$ cat config.mk
export PLATFORM = ihp-sg13g2
export DESIGN_NAME = seq_debug_cmd_master_flat
export DESIGN_NICKNAME = d
export VERILOG_FILES = /design/src/rtl/seq_debug_cmd_master_if.sv /design/src/rtl/seq_debug_cmd_master.sv /design/src/flat_wrapper.sv
export SDC_FILE = /design/constraint.sdc
export NUM_CORES = 1
export LEC_CHECK = 0
export ABC_CLOCK_PERIOD_IN_PS = 2790
export BUFFER_PORTS_ARGS = -buffer_cell sg13g2_buf_2
export CAP_MARGIN = 25
export CORE_UTILIZATION = 58
export CTS_BUF_LIST = sg13g2_buf_16
export CTS_CLUSTER_DIAMETER = 100
export CTS_CLUSTER_SIZE = 6
export DETAILED_ROUTE_END_ITERATION = 10
export MAX_ROUTING_LAYER = Metal4
export PLACE_DENSITY_LB_ADDON = 0.05
export SETUP_SLACK_MARGIN = 0.15
export SYNTH_ARGS = -nofsm -noshare
export SYNTH_HDL_FRONTEND = slang
export SYNTH_SLANG_ARGS = --single-unit
$ cat constraint.sdc
create_clock -name clk -period 2.79 [get_ports clk]
set_input_delay 0.558 -clock clk [delete_from_list [all_inputs] [get_ports clk]]
set_output_delay 0.558 -clock clk [all_outputs]
set_load 0.02 [all_outputs]
$ cat src/rtl/seq_debug_cmd_master_if.sv
// Avalon-MM bus between the debug command master and the sequencer command mailbox.
interface seq_debug_cmd_master_if #(
    parameter int ADDR_W = 32
);
    logic [ADDR_W-1:0] avm_address;
    logic              avm_write;
    logic [31:0]       avm_writedata;
    logic              avm_read;
    logic [31:0]       avm_readdata;
    logic              avm_readdatavalid;
    logic              avm_waitrequest;

    modport master (
        output avm_address,
        output avm_write,
        output avm_writedata,
        output avm_read,
        input  avm_readdata,
        input  avm_readdatavalid,
        input  avm_waitrequest
    );

    modport slave (
        input  avm_address,
        input  avm_write,
        input  avm_writedata,
        input  avm_read,
        output avm_readdata,
        output avm_readdatavalid,
        output avm_waitrequest
    );
endinterface

$ cat src/rtl/seq_debug_cmd_master.sv
// Debug command master: writes the sequencer mailbox, triggers a command, polls the
// status word until it turns nonzero or the poll budget runs out, then returns one response.
module seq_debug_cmd_master #(
    parameter int                ADDR_W     = 32,
    parameter logic [ADDR_W-1:0] CMD_BASE   = ADDR_W'(32'h000153bc),
    parameter int                MAX_PARAMS = 4,
    parameter int                POLL_GAP   = 16,
    parameter int                MAX_POLLS  = 1024
) (
    input  logic                    clk,
    input  logic                    reset,

    input  logic                    cmd_valid,
    output logic                    cmd_ready,
    input  logic [31:0]             cmd_code,
    input  logic [32*MAX_PARAMS-1:0] cmd_params,
    input  logic [2:0]              cmd_nparams,

    output logic                    rsp_valid,
    output logic [31:0]             rsp_status,
    output logic                    rsp_timeout,

    seq_debug_cmd_master_if.master  avm
);

    localparam int POLL_W = $clog2(MAX_POLLS + 1);
    localparam int GAP_W  = $clog2(POLL_GAP + 1);

    localparam logic [ADDR_W-1:0] REQ_CMD    = CMD_BASE;
    localparam logic [ADDR_W-1:0] CMD_STATUS = CMD_BASE + ADDR_W'(4);
    localparam logic [ADDR_W-1:0] CMD_PARAMS = CMD_BASE + ADDR_W'(8);
    localparam logic [POLL_W-1:0] POLL_LIMIT = POLL_W'(MAX_POLLS);
    localparam logic [GAP_W-1:0]  GAP_LAST   = GAP_W'(POLL_GAP - 1);
    localparam logic [2:0]        NPARAM_MAX = 3'(MAX_PARAMS);

    typedef enum logic [2:0] {
        IDLE,
        WR_CLR,
        WR_PARAM,
        WR_CMD,
        RD_STAT,
        WAIT_RD,
        GAP,
        DONE
    } state_t;

    state_t                  state;
    state_t                  state_d;

    logic [31:0]             code_q;
    logic [32*MAX_PARAMS-1:0] params_q;
    logic [2:0]              nparams_q;
    logic [2:0]              nparams_clamped;
    logic [2:0]              idx_q;
    logic [2:0]              idx_d;
    logic [POLL_W-1:0]       poll_q;
    logic [POLL_W-1:0]       poll_d;
    logic [GAP_W-1:0]        gap_q;
    logic [GAP_W-1:0]        gap_d;
    logic [31:0]             status_d;
    logic                    timeout_d;
    logic [31:0]             param_word;
    logic                    accept;

    assign nparams_clamped = (cmd_nparams > NPARAM_MAX) ? NPARAM_MAX : cmd_nparams;

    always_comb begin
        param_word = '0;
        for (int i = 0; i < MAX_PARAMS; i++) begin
            if (idx_q == 3'(i)) begin
                param_word = params_q[32*i +: 32];
            end
        end
    end

    // Bus outputs depend only on state, so they stay put while waitrequest stalls a transfer.
    always_comb begin
        state_d           = state;
        idx_d             = idx_q;
        poll_d            = poll_q;
        gap_d             = gap_q;
        status_d          = rsp_status;
        timeout_d         = rsp_timeout;
        accept            = 1'b0;
        cmd_ready         = 1'b0;
        rsp_valid         = 1'b0;
        avm.avm_address   = '0;
        avm.avm_write     = 1'b0;
        avm.avm_writedata = '0;
        avm.avm_read      = 1'b0;

        if (!reset) begin
            case (state)
                IDLE: begin
                    cmd_ready = 1'b1;
                    if (cmd_valid) begin
                        accept  = 1'b1;
                        idx_d   = '0;
                        poll_d  = '0;
                        state_d = WR_CLR;
                    end
                end

                WR_CLR: begin
                    avm.avm_address   = CMD_STATUS;
                    avm.avm_write     = 1'b1;
                    avm.avm_writedata = '0;
                    if (!avm.avm_waitrequest) begin
                        state_d = (nparams_q != 3'd0) ? WR_PARAM : WR_CMD;
                    end
                end

                WR_PARAM: begin
                    avm.avm_address   = CMD_PARAMS + ADDR_W'({idx_q, 2'b00});
                    avm.avm_write     = 1'b1;
                    avm.avm_writedata = param_word;
                    if (!avm.avm_waitrequest) begin
                        if (idx_q == nparams_q - 3'd1) begin
                            state_d = WR_CMD;
                        end else begin
                            idx_d = idx_q + 3'd1;
                        end
                    end
                end

                WR_CMD: begin
                    avm.avm_address   = REQ_CMD;
                    avm.avm_write     = 1'b1;
                    avm.avm_writedata = code_q;
                    if (!avm.avm_waitrequest) begin
                        state_d = RD_STAT;
                    end
                end

                RD_STAT: begin
                    avm.avm_address = CMD_STATUS;
                    avm.avm_read    = 1'b1;
                    if (!avm.avm_waitrequest) begin
                        poll_d  = (poll_q == POLL_LIMIT) ? poll_q : poll_q + POLL_W'(1);
                        state_d = WAIT_RD;
                    end
                end

                WAIT_RD: begin
                    if (avm.avm_readdatavalid) begin
                        if (avm.avm_readdata != 32'd0) begin
                            status_d  = avm.avm_readdata;
                            timeout_d = 1'b0;
                            state_d   = DONE;
                        end else if (poll_q >= POLL_LIMIT) begin
                            status_d  = 32'd0;
                            timeout_d = 1'b1;
                            state_d   = DONE;
                        end else begin
                            gap_d   = '0;
                            state_d = GAP;
                        end
                    end
                end

                GAP: begin
                    if (gap_q == GAP_LAST) begin
                        state_d = RD_STAT;
                    end else begin
                        gap_d = gap_q + GAP_W'(1);
                    end
                end

                DONE: begin
                    rsp_valid = 1'b1;
                    state_d   = IDLE;
                end

                default: begin
                    state_d = IDLE;
                end
            endcase
        end
    end

    // Command fields are captured once at acceptance; the host may change its inputs afterwards.
    always_ff @(posedge clk) begin
        if (reset) begin
            state       <= IDLE;
            code_q      <= '0;
            params_q    <= '0;
            nparams_q   <= '0;
            idx_q       <= '0;
            poll_q      <= '0;
            gap_q       <= '0;
            rsp_status  <= '0;
            rsp_timeout <= 1'b0;
        end else begin
            state       <= state_d;
            idx_q       <= idx_d;
            poll_q      <= poll_d;
            gap_q       <= gap_d;
            rsp_status  <= status_d;
            rsp_timeout <= timeout_d;
            if (accept) begin
                code_q    <= cmd_code;
                params_q  <= cmd_params;
                nparams_q <= nparams_clamped;
            end
        end
    end

endmodule

$ cat src/flat_wrapper.sv
// flat-port wrapper written by rule: the top's interface ports become plain ports
module seq_debug_cmd_master_flat 
#(
    parameter int                ADDR_W     = 32,
    parameter logic [ADDR_W-1:0] CMD_BASE   = ADDR_W'(32'h000153bc),
    parameter int                MAX_PARAMS = 4,
    parameter int                POLL_GAP   = 16,
    parameter int                MAX_POLLS  = 1024
)
  (clk, reset, cmd_valid, cmd_ready, cmd_code, cmd_params, cmd_nparams, rsp_valid, rsp_status, rsp_timeout, avm_avm_address, avm_avm_write, avm_avm_writedata, avm_avm_read, avm_avm_readdata, avm_avm_readdatavalid, avm_avm_waitrequest);
  seq_debug_cmd_master_if #(.ADDR_W(ADDR_W)) avm_i ();
  input  logic clk;
  input  logic reset;
  input  logic cmd_valid;
  output logic cmd_ready;
  input  logic [31:0] cmd_code;
  input  logic [32*MAX_PARAMS-1:0] cmd_params;
  input  logic [2:0] cmd_nparams;
  output logic rsp_valid;
  output logic [31:0] rsp_status;
  output logic rsp_timeout;
  output wire logic [$bits(avm_i.avm_address)-1:0] avm_avm_address;
  output wire logic [$bits(avm_i.avm_write)-1:0] avm_avm_write;
  output wire logic [$bits(avm_i.avm_writedata)-1:0] avm_avm_writedata;
  output wire logic [$bits(avm_i.avm_read)-1:0] avm_avm_read;
  input wire logic [$bits(avm_i.avm_readdata)-1:0] avm_avm_readdata;
  input wire logic [$bits(avm_i.avm_readdatavalid)-1:0] avm_avm_readdatavalid;
  input wire logic [$bits(avm_i.avm_waitrequest)-1:0] avm_avm_waitrequest;
  assign avm_avm_address = avm_i.avm_address;
  assign avm_avm_write = avm_i.avm_write;
  assign avm_avm_writedata = avm_i.avm_writedata;
  assign avm_avm_read = avm_i.avm_read;
  assign avm_i.avm_readdata = avm_avm_readdata;
  assign avm_i.avm_readdatavalid = avm_avm_readdatavalid;
  assign avm_i.avm_waitrequest = avm_avm_waitrequest;
  seq_debug_cmd_master #(.ADDR_W(ADDR_W), .CMD_BASE(CMD_BASE), .MAX_PARAMS(MAX_PARAMS), .POLL_GAP(POLL_GAP), .MAX_POLLS(MAX_POLLS)) u_core (.clk(clk), .reset(reset), .cmd_valid(cmd_valid), .cmd_ready(cmd_ready), .cmd_code(cmd_code), .cmd_params(cmd_params), .cmd_nparams(cmd_nparams), .rsp_valid(rsp_valid), .rsp_status(rsp_status), .rsp_timeout(rsp_timeout), .avm(avm_i));
endmodule
Word level (Yosys, flattened, before mapping)

Index checks and enable logic that the tools add are counted.
Widths: inputs -> output; s select.

Divide/modulo/power cells: 0
Order comparisons: 2
Muxes and demuxes: 49
Equality and inequality tests: 26
Shifts and indexed selects: 0
Bitwise operators: 0
Add/sub/neg operators: 5
$mul: 0
Reduce and logical (&&, ||, !) cells: 15

Operators with widths:

| kind                  | number |
|---|---|
| $mux 32               | 8 |
| $pmux 32 s3           | 1 |
| $pmux 32 s2           | 1 |
| $mux 3                | 13 |
| $mux 11               | 3 |
| $reduce_bool 32->1    | 1 |
| $pmux 3 s8            | 1 |
| $ne 2x2->1 const B    | 11 |
| $pmux 11 s2           | 1 |
| $mux 5                | 4 |
| $add 17x5->18 const A | 1 |
| $mux 1                | 15 |
| $eq 3x2->1 const B    | 4 |
| $eq 3x3->1 const B    | 4 |
| $add 11x1->11 const B | 1 |
| $eq 11x11->1 const B  | 1 |
| $ge 11x11->1 const B  | 1 |
| $pmux 5 s2            | 1 |
| $reduce_and 4->1      | 2 |
| $reduce_and 8->1      | 1 |
| $reduce_bool 2->1     | 4 |
| $eq 3x1->1 const B    | 2 |
| $logic_not 3->1       | 2 |
| $pmux 3 s2            | 1 |
| 12 further kinds      | 13 |

Memory bits (read-only): 0
Bits in latches: 0
Memory bits (writable): 0
Memories kept: 0
Register bits after elaboration: 218
Output and inout bits: 101

Longest topological paths before layout

Gate-level depths: netlist of run 1.

Word-level depth: 7
Depth in mapped cells: 10

Worst setup path after synthesis of run 1

OpenSTA, ideal clock, no wires.

Kind: input port to output port
Start point: input port reset
End point: output port avm_avm_address[12]
Arrival time: 1,368 ps
Path buffers: 4
Slack: 864 ps
Cell stages on the path: 5
Cell sequence: buf_1 > buf_1 > buf_1 > a21oi_1 > buf_1

Word-level cells in the longest chain between the ends: 1

Ends and longest elaborated chain:

| element     | RTL line                   | RTL |
|---|---|---|
| from (decl) | flat_wrapper.sv:13         | `input logic reset;` |
| $mux 32     | seq_debug_cmd_master.sv:92 | `if (!reset) begin` |
| to (decl)   | flat_wrapper.sv:22         | `output wire logic [$bits(avm_i.avm_address)-1:0] avm_avm_address;` |

No other way between the ends.

Worst setup path after layout of run 1

Start point: register u_core.idx_q[2]
End point: output port avm_avm_writedata[4]

Word-level cells in the longest chain between the ends: 7

Ends and longest elaborated chain:

| element                | RTL line                    | RTL |
|---|---|---|
| from (decl)            | seq_debug_cmd_master.sv:54  | `logic [2:0] idx_q;` |
| from (signal assigned) | seq_debug_cmd_master.sv:195 | `idx_q <= idx_d;` |
| $logic_not 3->1        | seq_debug_cmd_master.sv:70  | `if (idx_q == 3'(i)) begin` |
| $mux 32 (3 in series)  | seq_debug_cmd_master.sv:70  |  |
| $mux 32 (*)            | seq_debug_cmd_master.sv:70  |  |
| $pmux 32 s2 (*)        | seq_debug_cmd_master.sv:93  | `case (state)` |
| $mux 32 (*)            | seq_debug_cmd_master.sv:92  |  |
| to (decl)              | flat_wrapper.sv:24          | `output wire logic [$bits(avm_i.avm_writedata)-1:0] avm_avm_writedata;` |

Mark *: on every way between the ends. The rest lies on a longest branch, timed or not.

==> impl_metrics.yaml, run 1 <==
outcome:
  status: "finished, final reports clean"
setup_path:
  critPathKind: "flip-flop to primary output"
  path_max_fanout: 8
  cp-start-kind: "flip-flop"
  endpoint_kind: "primary output"
  path_delay_family: "buffers and inverters"
  required_ps: 2230
  r2r-start: "u_core.state[1]"
  crit_start: "u_core.idx_q[2]"
  cp_cell_sequence: "buf_1 > nor3_2 > buf_1 > buf_1 > a22oi_1 > nand2_1 > a22oi_1 > nor2_1 > buf_2"
  arrival_ps: 1810
  cpPeakStageDelay_ps: 320
  cpMostUsedCell: "buf_1"
  path_buf_inv: 4
  cp_slowest_cell: "nor3_2"
  r2r_end: "u_core.params_q[73]"
  reg2reg_depth: 8
  reg2reg_slack_ps: 1100
  endpoint: "avm_avm_writedata[4]"
  cp.depth: 9
sta:
  finalHoldViolCount: 0
  fin_crit_ps: 2360
  finalWorstSetupSlack_ps: 425
  drv_fanout: 0
  worstMarginPinSlew_ps: 436
  max_freq_mhz: 423
  drv_slew: 0
  setup-violations-final: 0
  period_share: 0.847
  finalClockSkew_ps: 5.38
  setup_tns_ps: 0
  rsz0062_at_grt: "no"
  max-slew-margin-rel: 0.826
finish:
  antennaDiodeCount: 0
  fillers: 1450
  area_delta_synth_final_pct: 31.4
  seqCellArea_um2: 10700
  multi_input_area_um2: 7790
  fin_nets: 2046
  drive_gt1_frac: 0.186
  design_area_um2: 26000
detailed_routing:
  detailroute.wirelength.metal4_mm: 1.86
  wl_mm: 46.7
  drtIter0Drc: 489
  route.detailed.drc: 0
  highest_layer: "Metal4"
  vias_per_cell: 5.49
  drtAntennaViolNets: 0
  metal2_length_mm: 24.5
  first_pass_iters: 5
  wl_metal3_mm: 20.3
  post_drt_wl_per_cell_um: 25.3
  vias: 10100
power:
  power_per_cell_area_nw_per_um2: 344
  switchingPower_mw: 1.64
  p_leak_nw: 627
  clkPwrFrac: 0.403
  power_frac_seq: 0.509
  p_sw_frac: 0.183
  irDropWorstVdd_mv: 8.84
  internal_power_mw: 7.32
  power_frac_comb: 0.088
synth:
  avgSynthCellArea_um2: 15.6
  synth_cells: 1271
  yosys.area_share.xor_xnor: 0.0103
  synth_area_um2: 19800
  synth_warnings: 1
  muxShareOfSynthArea: 0.000916
  synth-simple-area-share: 0.222
  synth_comb_area_leader: "simple AND/OR/NAND/NOR gates"
  synth-seq-cells: 218
  ys_types: 35
  synth_compound_area_frac: 0.160
  ys_seq_area_frac: 0.539
cts:
  cts_made_buffers: 46
  ctsResizeCount: 0
  cts_tree: "built"
  clk_path_buf_depth: 3
  cts_root_buffer: "buf_16"
  cts_hold_buf: 0
  ctsHtreeMaxLevel: 3
  clk_latency_ps: 260
  clkTransAtPathRegs_ps: 20
  post-cts-setup-buffers: 0
  clkSinkCount: 218
global_routing:
  grt_pass1_wl_mm: 71.3
  grt_overflow_total: 0
  antenna_found_initial: 0
  grt_util_all_layers: 0.174
  first_global_vias: 10500
  grt_max_degree: 9
die:
  row_count: 48
  core-area_um2: 33400
  chipWidth_um: 220
  well_tap_count: 0
  die-height_um: 220
  die_area_um2: 48300
  initial_core_util: 0.593
  io_pins: 301
placed_design:
  preCtsSetupSlack_ps: 680
  gp_congestion: 0.705
  hpwl_mm: 37.9
  portBuffers: 279
  placed_area_um2: 23800
run:
  cap_violations: 0
worst_hold_path:
  min_path_type: "flip-flop to flip-flop"
power groups by stage:
stage	Clock (mW)	Combinational [mW]	Sequential, mW
after floorplan	0	0.540	4.57
after global placement	0	0.753	4.58
after detailed placement	0	0.767	4.59
after CTS	3.62	0.775	4.56
after global routing	3.74	0.875	4.57
final	3.61	0.784	4.56
cells in the mapped netlist:
library cell	number	area [µm²]
nand2b_1	6	54.4
inv_1	9	49.0
mux2_1	1	18.1
nand4_1	5	54.4
nor4_2	1	21.8
nor3_1	8	72.6
tielo	1	7.26
and4_1	2	29.0
buf_2	28	254
nand2_1	435	3160
buf_4	14	203
nand3b_1	5	63.5
xnor2_1	6	87.1
and3_1	2	25.4
o21ai_1	10	90.7
or3_1	2	25.4
dfrbpq_1	218	10700
nor3_2	4	65.3
tiehi	1	7.26
nor2_1	62	450
nor2b_2	1	12.7
a21oi_1	215	1950
a221oi_1	2	29.0
xor2_1	8	116
buf_8	12	283
a21o_1	5	63.5
nor2_2	1	10.9
nor4_1	13	142
nor2b_1	3	27.2
a22oi_1	96	1040
or2_1	5	45.4
buf_1	74	537
and2_1	8	72.6
nand3_1	7	63.5
inv_2	1	7.26
state kept, by name, indices dropped and copies added (netlist names):
| name | flops |
|---|---|
| u_core.poll_q | 11 |
| u_core.gap_q | 5 |
| u_core.idx_q | 3 |
| u_core.nparams_q | 3 |
| u_core.state | 3 |
| u_core.rsp_status | 32 |
| u_core.code_q | 32 |
| u_core.rsp_timeout | 1 |
| u_core.params_q | 128 |
cells by family (layout without fill, tap and decap cells):
family / after synthesis / count (layout)
flip-flops: 218 / 218
multiplexers: 1 / 1
buffers and inverters: 138 / 478
AND/OR/NAND/NOR: 570 / 570
AO/OA/AOI/OAI: 328 / 328
other: 2 / 239
XOR/XNOR: 14 / 14
worst reg2reg max path: cells and delay by family, from the launching register on:
| family | cells | stage delay [ps] |
|---|---|---|
| AOI/OAI and AO/OA | 1 | 90 |
| buffers and inverters | 4 | 670 |
| DFF | 1 | 240 |
| and+or+nand+nor | 3 | 550 |
cell type report:
cell class	count	area share
Multi-Input combinational cell	913	0.299
Inverter	10	0.00216
Clock inverter	1	0.000418
Tie cell	239	0.0666
Timing Repair Buffer	418	0.136
Sequential cell	218	0.410
Clock buffer	49	0.0853
worst min-delay path by stage:
stage               startpoint         endpoint  slack (ps)  depth (start not counted)
2_1_floorplan  u_core.gap_q[4]  u_core.gap_q[4]         260                          2
3_3_place_gp   u_core.gap_q[4]  u_core.gap_q[4]         260                          2
3_5_place_dp   u_core.gap_q[4]  u_core.gap_q[4]         270                          2
4_1_cts        u_core.gap_q[4]  u_core.gap_q[4]         280                          2
5_1_grt        u_core.gap_q[4]  u_core.gap_q[4]         290                          2
6_report       u_core.gap_q[4]  u_core.gap_q[4]         270                          2
through the flow:
| stage | hold WS (ps) | std cells | power, mW | util |
|---|---|---|---|---|
| floorplan | 255 | 1508 | 5.11 | - |
| global placement | 264 | 1798 | 5.34 | 0.712 |
| detailed placement | 270 | 1798 | 5.36 | 0.712 |
| CTS | 276 | 1848 | 8.96 | 0.779 |
| global route | 292 | 1848 | 9.19 | 0.779 |
| finish | 272 | 1848 | 8.96 | 0.779 |
layout by cell type (no fill, tap or decap), drive strengths merged, types with 4 or more instances in the layout:
cell	count
a21o	5
a21oi	215
a22oi	96
and2	8
buf	467
dfrbpq	218
inv	11
nand2	435
nand2b	6
nand3	7
nand3b	5
nand4	5
nor2	63
nor2b	4
nor3	12
nor4	14
o21ai	10
or2	5
tiehi	218
tielo	21
xnor2	6
xor2	8
metal layers:
metal	global-route usage	vias up
Metal1	-	5349
Metal2	0.316	4535
Metal3	0.194	259
Metal4	0.00592	0
Metal5	-	-
(Power assumes the default switching activity.)
==> run 2, diff against run 1 <==
- ABC_AREA: unset -> 1
- ABC_CLOCK_PERIOD_IN_PS: 2790 -> 2300
- CORE_UTILIZATION: 58 -> 55
- clock period: 2.79 -> 2.3 ns (I/O delays scaled with it)
==> run 2 against run 1 <==
Net effect:
- flip-flop and latch count unchanged
- first-iteration DRC count is 12% higher
- clock skew fell by 1.4 ps
- synthesized area increased by 3.0%
- critical endpoint is now avm_avm_writedata[31]
- sequential share of layout area fell by 1.1 points
- die area is 7.2% higher
==> impl_metrics.yaml, run 2 <==
setup_path:
  path_buf_inv: 3
  cpPeakStageDelay_ps: 240
  path_max_fanout: 7
  arrival_ps: 1580
  crit_start: "u_core.idx_q[1]"
  required_ps: 1840
  path_delay_family: "buffers and inverters"
  endpoint_kind: "primary output"
  cp-start-kind: "flip-flop"
  r2r-start: "u_core.state[1]"
  endpoint: "avm_avm_writedata[31]"
  r2r_end: "u_core.params_q[112]"
  cp_slowest_cell: "dfrbpq_1"
  critPathKind: "flip-flop to primary output"
  cp.depth: 8
  reg2reg_depth: 8
  reg2reg_slack_ps: 740
  cp_cell_sequence: "nand2_1 > nor2_2 > buf_8 > buf_1 > a22oi_1 > a21o_1 > a21oi_1 > buf_2"
sta:
  fin_crit_ps: 2040
  drv_slew: 0
  rsz0062_at_grt: "no"
  period_share: 0.886
  finalClockSkew_ps: 3.96
  finalWorstSetupSlack_ps: 262
  max_freq_mhz: 491
  worstMarginPinSlew_ps: 271
  drv_fanout: 0
  max-slew-margin-rel: 0.892
  finalHoldViolCount: 0
  setup-violations-final: 0
  setup_tns_ps: 0
die:
  initial_core_util: 0.563
  row_count: 50
  chipWidth_um: 228
  die-height_um: 228
  well_tap_count: 0
  die_area_um2: 51800
  io_pins: 301
  core-area_um2: 36300
cts:
  cts_tree: "built"
  clk_path_buf_depth: 3
  clkTransAtPathRegs_ps: 20
  cts_root_buffer: "buf_16"
  cts_made_buffers: 46
  clk_latency_ps: 260
  ctsHtreeMaxLevel: 3
  clkSinkCount: 218
global_routing:
  grt-busiest-layer: "Metal2"
  grt_overflow_total: 0
  use_metal3: 0.189
  antenna_found_initial: 0
  grt_max_degree: 9
  grt_use_metal2: 0.283
  grt_util_metal4: 0.00253
  grt_util_all_layers: 0.161
  first_global_vias: 10800
  grt_pass1_wl_mm: 70.9
run:
  cap_violations: 0
worst_hold_path:
  min_path_type: "flip-flop to flip-flop"
  hp-start: "u_core.gap_q[4]"
power:
  switchingPower_mw: 3.02
  irDropWorstVdd_mv: 12.5
  power_frac_seq: 0.486
  power_per_cell_area_nw_per_um2: 485
  power_frac_comb: 0.176
  clkPwrFrac: 0.338
  p_sw_frac: 0.233
  p_leak_nw: 774
  internal_power_mw: 9.93
finish:
  drive_gt1_frac: 0.198
  layout_common_cells: "buf_2, a21oi_1, dfrbpq_1, tiehi, inv_1"
  fillers: 1688
  antennaDiodeCount: 0
  final_common_cell: "buf_2"
  largest_reg_flops: 128
  max_flop_register: "u_core.params_q"
  largestRegisters: "u_core.params_q (128), u_core.code_q (32), u_core.rsp_status (32)"
  area_delta_synth_final_pct: 31.0
  fin_nets: 2132
synth:
  yosys.area.top_type: "dfrbpq_1"
  ys_types: 33
  synth_warnings: 1
  synthFlopType: "dfrbpq_1"
  avgSynthCellArea_um2: 15.4
  ys_seq_area_frac: 0.523
  yosysMostFrequentCell: "a21oi_1"
  netlist.area_leader.share: 0.523
  synth_commonest_cells: "a21oi_1, dfrbpq_1, inv_1"
  synth_area_um2: 20400
  synth_cells: 1323
  synthTopCellsByArea: "dfrbpq_1, a21oi_1, o21ai_1"
  synth-seq-cells: 218
detailed_routing:
  route.detailed.drc: 0
  wl_mm: 46.8
  drtIter0Drc: 549
  drtAntennaViolNets: 0
  vias: 10400
  first_pass_iters: 5
  post_drt_wl_per_cell_um: 24.2
  vias_per_cell: 5.36
placed_design:
  preCtsSetupSlack_ps: 428
  hpwl_mm: 37.9
  gp_congestion: 0.686
  portBuffers: 279
outcome:
  status: "finished, final reports clean"
-- run 2: cell types whose count changed after synthesis, sizes merged, moves of 6 or more --
| cell | before | now |
|---|---|---|
| xor2 | 8 | 1 |
| and2 | 8 | 1 |
| nor4 | 14 | 2 |
| nand3 | 7 | 17 |
| inv | 10 | 218 |
| nand2 | 435 | 98 |
| o21ai | 10 | 200 |
| a21o | 5 | 32 |
| a22oi | 96 | 66 |
| nor2 | 63 | 69 |
| a21oi | 215 | 245 |
-- run 2: worst min-delay path by stage --
stage	endpoint	depth (start not counted)
after floorplan	u_core.gap_q[4]	2
after global placement	u_core.rsp_status[14]	2
after detailed placement	u_core.rsp_status[31]	2
after CTS	u_core.rsp_status[31]	2
after global routing	u_core.params_q[56]	2
final	u_core.gap_q[4]	2
-- run 2: area by class of cell --
| cell class | instances | area, µm² | area share |
|---|---|---|---|
| inverter | 218 | 1220 | 0.0456 |
| clock inverter | 1 | 10.9 | 0.000407 |
| multi-input combinational | 762 | 6990 | 0.261 |
| timing repair buffer | 447 | 3880 | 0.145 |
| sequential | 218 | 10700 | 0.399 |
| tie | 239 | 1730 | 0.0649 |
| clock buffer | 49 | 2220 | 0.0831 |
-- run 2: logic make-up after synthesis --
family                    Yosys count  synth area share
AOI/OAI and AO/OA                 543             0.253
buffers and inverters             341             0.134
DFF                               218             0.523
and+or+nand+nor                   215            0.0864
xor gates and xnor gates            4           0.00284
other                               2          0.000711
-- run 2: timing repair --
item	4_1_cts	5_1_grt
hold buffers	0	0
setup buffers	2	17
pin swaps	1	4
gates resized for setup	0	3
endpoints found under the setup margin	5	30
-- run 2: metal layers --
metal,routed length [µm],share of wire
Metal4,1220,0.026
Metal5,0,0
Metal3,21100,0.45
Metal2,24500,0.52
-- run 2: power by group through the flow --
stage / Combinational [mW] / Clock, mW / Sequential [mW]
6_report: 2.28 / 4.39 / 6.30
2_1_floorplan: 1.76 / 0 / 6.21
5_1_grt: 2.53 / 4.54 / 6.35
4_1_cts: 2.18 / 4.41 / 6.30
3_3_place_gp: 2.11 / 0 / 6.31
3_5_place_dp: 2.16 / 0 / 6.33
-- run 2: tightest hold or removal path, cell delays in order, from the launching register on --
cell and delay, ps:
dfrbpq_1 170, nand2_1 40, nor2_1 30
-- run 2: stage by stage --
step                 util  power [mW]  cells  hold WS [ps]  cell area, µm²
floorplan               -        7.97   1560           255           22100
global placement    0.671        8.42   1865           274           24300
detailed placement  0.671        8.49   1865           277           24300
CTS                 0.733        12.9   1917           283           26600
global route        0.737        13.4   1934           297           26700
finish              0.737        13.0   1934           280           26700
==> run 3, diff against run 2 <==
- PLACE_DENSITY: unset -> 0.9
- PLACE_DENSITY_LB_ADDON: 0.05 -> unset
==> run 3 against run 2 <==
Net effect:
- hold slack better by 4.9 ps
- largest cell class unchanged
- cell area shrank 1.0%
- wire length rose by 4.8%
- flip-flop and latch count stayed put
- via count grew 3.1%
- first-iteration DRC count increased by 48%
- combinational power shrank 3%
- cell count shrank 1.4%
- die area is the same
- largest power group unchanged
- sequential share of layout area up 0.41 points
- maximum frequency shrank 0.71%
- sequential power is essentially flat
==> impl_metrics.yaml, run 3 (same netlist as run 2, synthesis figures left out) <==
setup_path:
  critPathKind: "flip-flop to primary output"
  endpoint_kind: "primary output"
  path_max_fanout: 8
  required_ps: 1840
  arrival_ps: 1590
  cp-start-kind: "flip-flop"
cts:
  cts_root_buffer: "buf_16"
  clk_path_buf_depth: 3
  cts_made_buffers: 46
  cts_tree: "built"
  clk_latency_ps: 250
  clkTransAtPathRegs_ps: 20
  ctsHtreeMaxLevel: 3
  clkSinkCount: 218
global_routing:
  first_global_vias: 10800
  grt_max_degree: 9
  antenna_found_initial: 0
  use_metal3: 0.192
  grt_pass1_wl_mm: 74.2
  grt_overflow_total: 0
  grt_util_metal4: 0.00616
  grt_use_metal2: 0.303
  grt_util_all_layers: 0.169
  grt-busiest-layer: "Metal2"
die:
  io_pins: 301
  initial_core_util: 0.563
  chipWidth_um: 228
  core-area_um2: 36300
  row_count: 50
  die_area_um2: 51800
  well_tap_count: 0
  die-height_um: 228
detailed_routing:
  drtAntennaViolNets: 0
  vias_per_cell: 5.60
  wl_metal3_mm: 21.9
  wl_mm: 49.1
  route.detailed.drc: 0
  first_pass_iters: 5
  detailroute.wirelength.metal4_mm: 2.68
  post_drt_wl_per_cell_um: 25.7
  metal2_length_mm: 24.5
  drtIter0Drc: 810
  vias: 10700
sta:
  fin_crit_ps: 2050
  max_freq_mhz: 487
  drv_slew: 0
  holdWs_ps: 285
  setup_tns_ps: 0
  finalClockSkew_ps: 4.63
  drv_fanout: 0
  finalHoldViolCount: 0
  period_share: 0.892
  rsz0062_at_grt: "no"
  setup-violations-final: 0
  max-slew-margin-rel: 0.881
  worstMarginPinSlew_ps: 297
  finalWorstSetupSlack_ps: 248
finish:
  area_delta_synth_final_pct: 29.7
  drive_gt1_frac: 0.201
  final_common_cell: "buf_2"
  max_flop_register: "u_core.params_q"
  antennaDiodeCount: 0
  fillers: 1552
  final_cell_count_no_fill: 1907
  fin_nets: 2105
  design_area_um2: 26500
  largest_reg_flops: 128
  layout_common_cells: "buf_2, a21oi_1, dfrbpq_1, tiehi, inv_1"
  final_util: 0.729
  largestRegisters: "u_core.params_q (128), u_core.code_q (32), u_core.rsp_status (32)"
power:
  power_frac_comb: 0.172
  power_per_cell_area_nw_per_um2: 488
  irDropWorstVdd_mv: 16.5
  power_frac_seq: 0.489
  p_sw_frac: 0.237
  p_leak_nw: 812
  switchingPower_mw: 3.07
  total_power_mw: 12.9
  clkPwrFrac: 0.339
  internal_power_mw: 9.86
placed_design:
  portBuffers: 279
  dpl.cell_count: 1851
  hpwl_mm: 38.9
  placed_area_um2: 24100
  preCtsSetupSlack_ps: 464
  gp_congestion: 0.747
outcome:
  status: "finished, final reports clean"
worst_hold_path:
  min_path_type: "flip-flop to flip-flop"
run:
  cap_violations: 0
run 3: final timing paths:
check,from,endpoint,slack [ps],cells after the start
worst min-delay path,u_core.rsp_status[22],u_core.rsp_status[22],280,2
worst max register to register,u_core.state[1],u_core.params_q[71],650,8
worst min register to register,u_core.rsp_status[22],u_core.rsp_status[22],280,2
worst max-delay path,u_core.idx_q[1],avm_avm_writedata[8],250,9
run 3: area by class of cell:
class	count	area [µm²]	share of cell area
inverters	218	1220	0.0461
clock buffers	49	2220	0.0840
clock inverters	1	10.9	0.000411
multi-input cells	762	6990	0.264
flip-flops and latches	218	10700	0.404
tie cells	239	1730	0.0655
repair buffers	420	3600	0.136
run 3: timing repair:
action	CTS	global route
pin swaps	0	4
hold buffers	0	0
setup buffers	0	6
cloned	0	0
setup endpoints to repair	8	23
resized for setup	2	7
run 3: per-layer routing:
layer,share of wire,up-vias
Metal1,-,5461
Metal2,0.50,4815
Metal3,0.45,408
Metal4,0.055,0
Metal5,0,-
run 3: power by group through the flow:
stage	clock, mW	sequential [mW]	combinational, mW
6_report	4.38	6.32	2.22
2_1_floorplan	0	6.21	1.76
3_5_place_dp	0	6.34	2.08
5_1_grt	4.54	6.36	2.46
4_1_cts	4.40	6.31	2.14
3_3_place_gp	0	6.31	1.99
run 3: worst max-delay path: stages (launching register included):
cell and delay (ps):
dfrbpq_1 260, inv_1 90, nor3_2 120, buf_8 110, buf_2 140, buf_1 140
a22oi_1 110, a21o_1 130, a21oi_1 110, buf_2 140
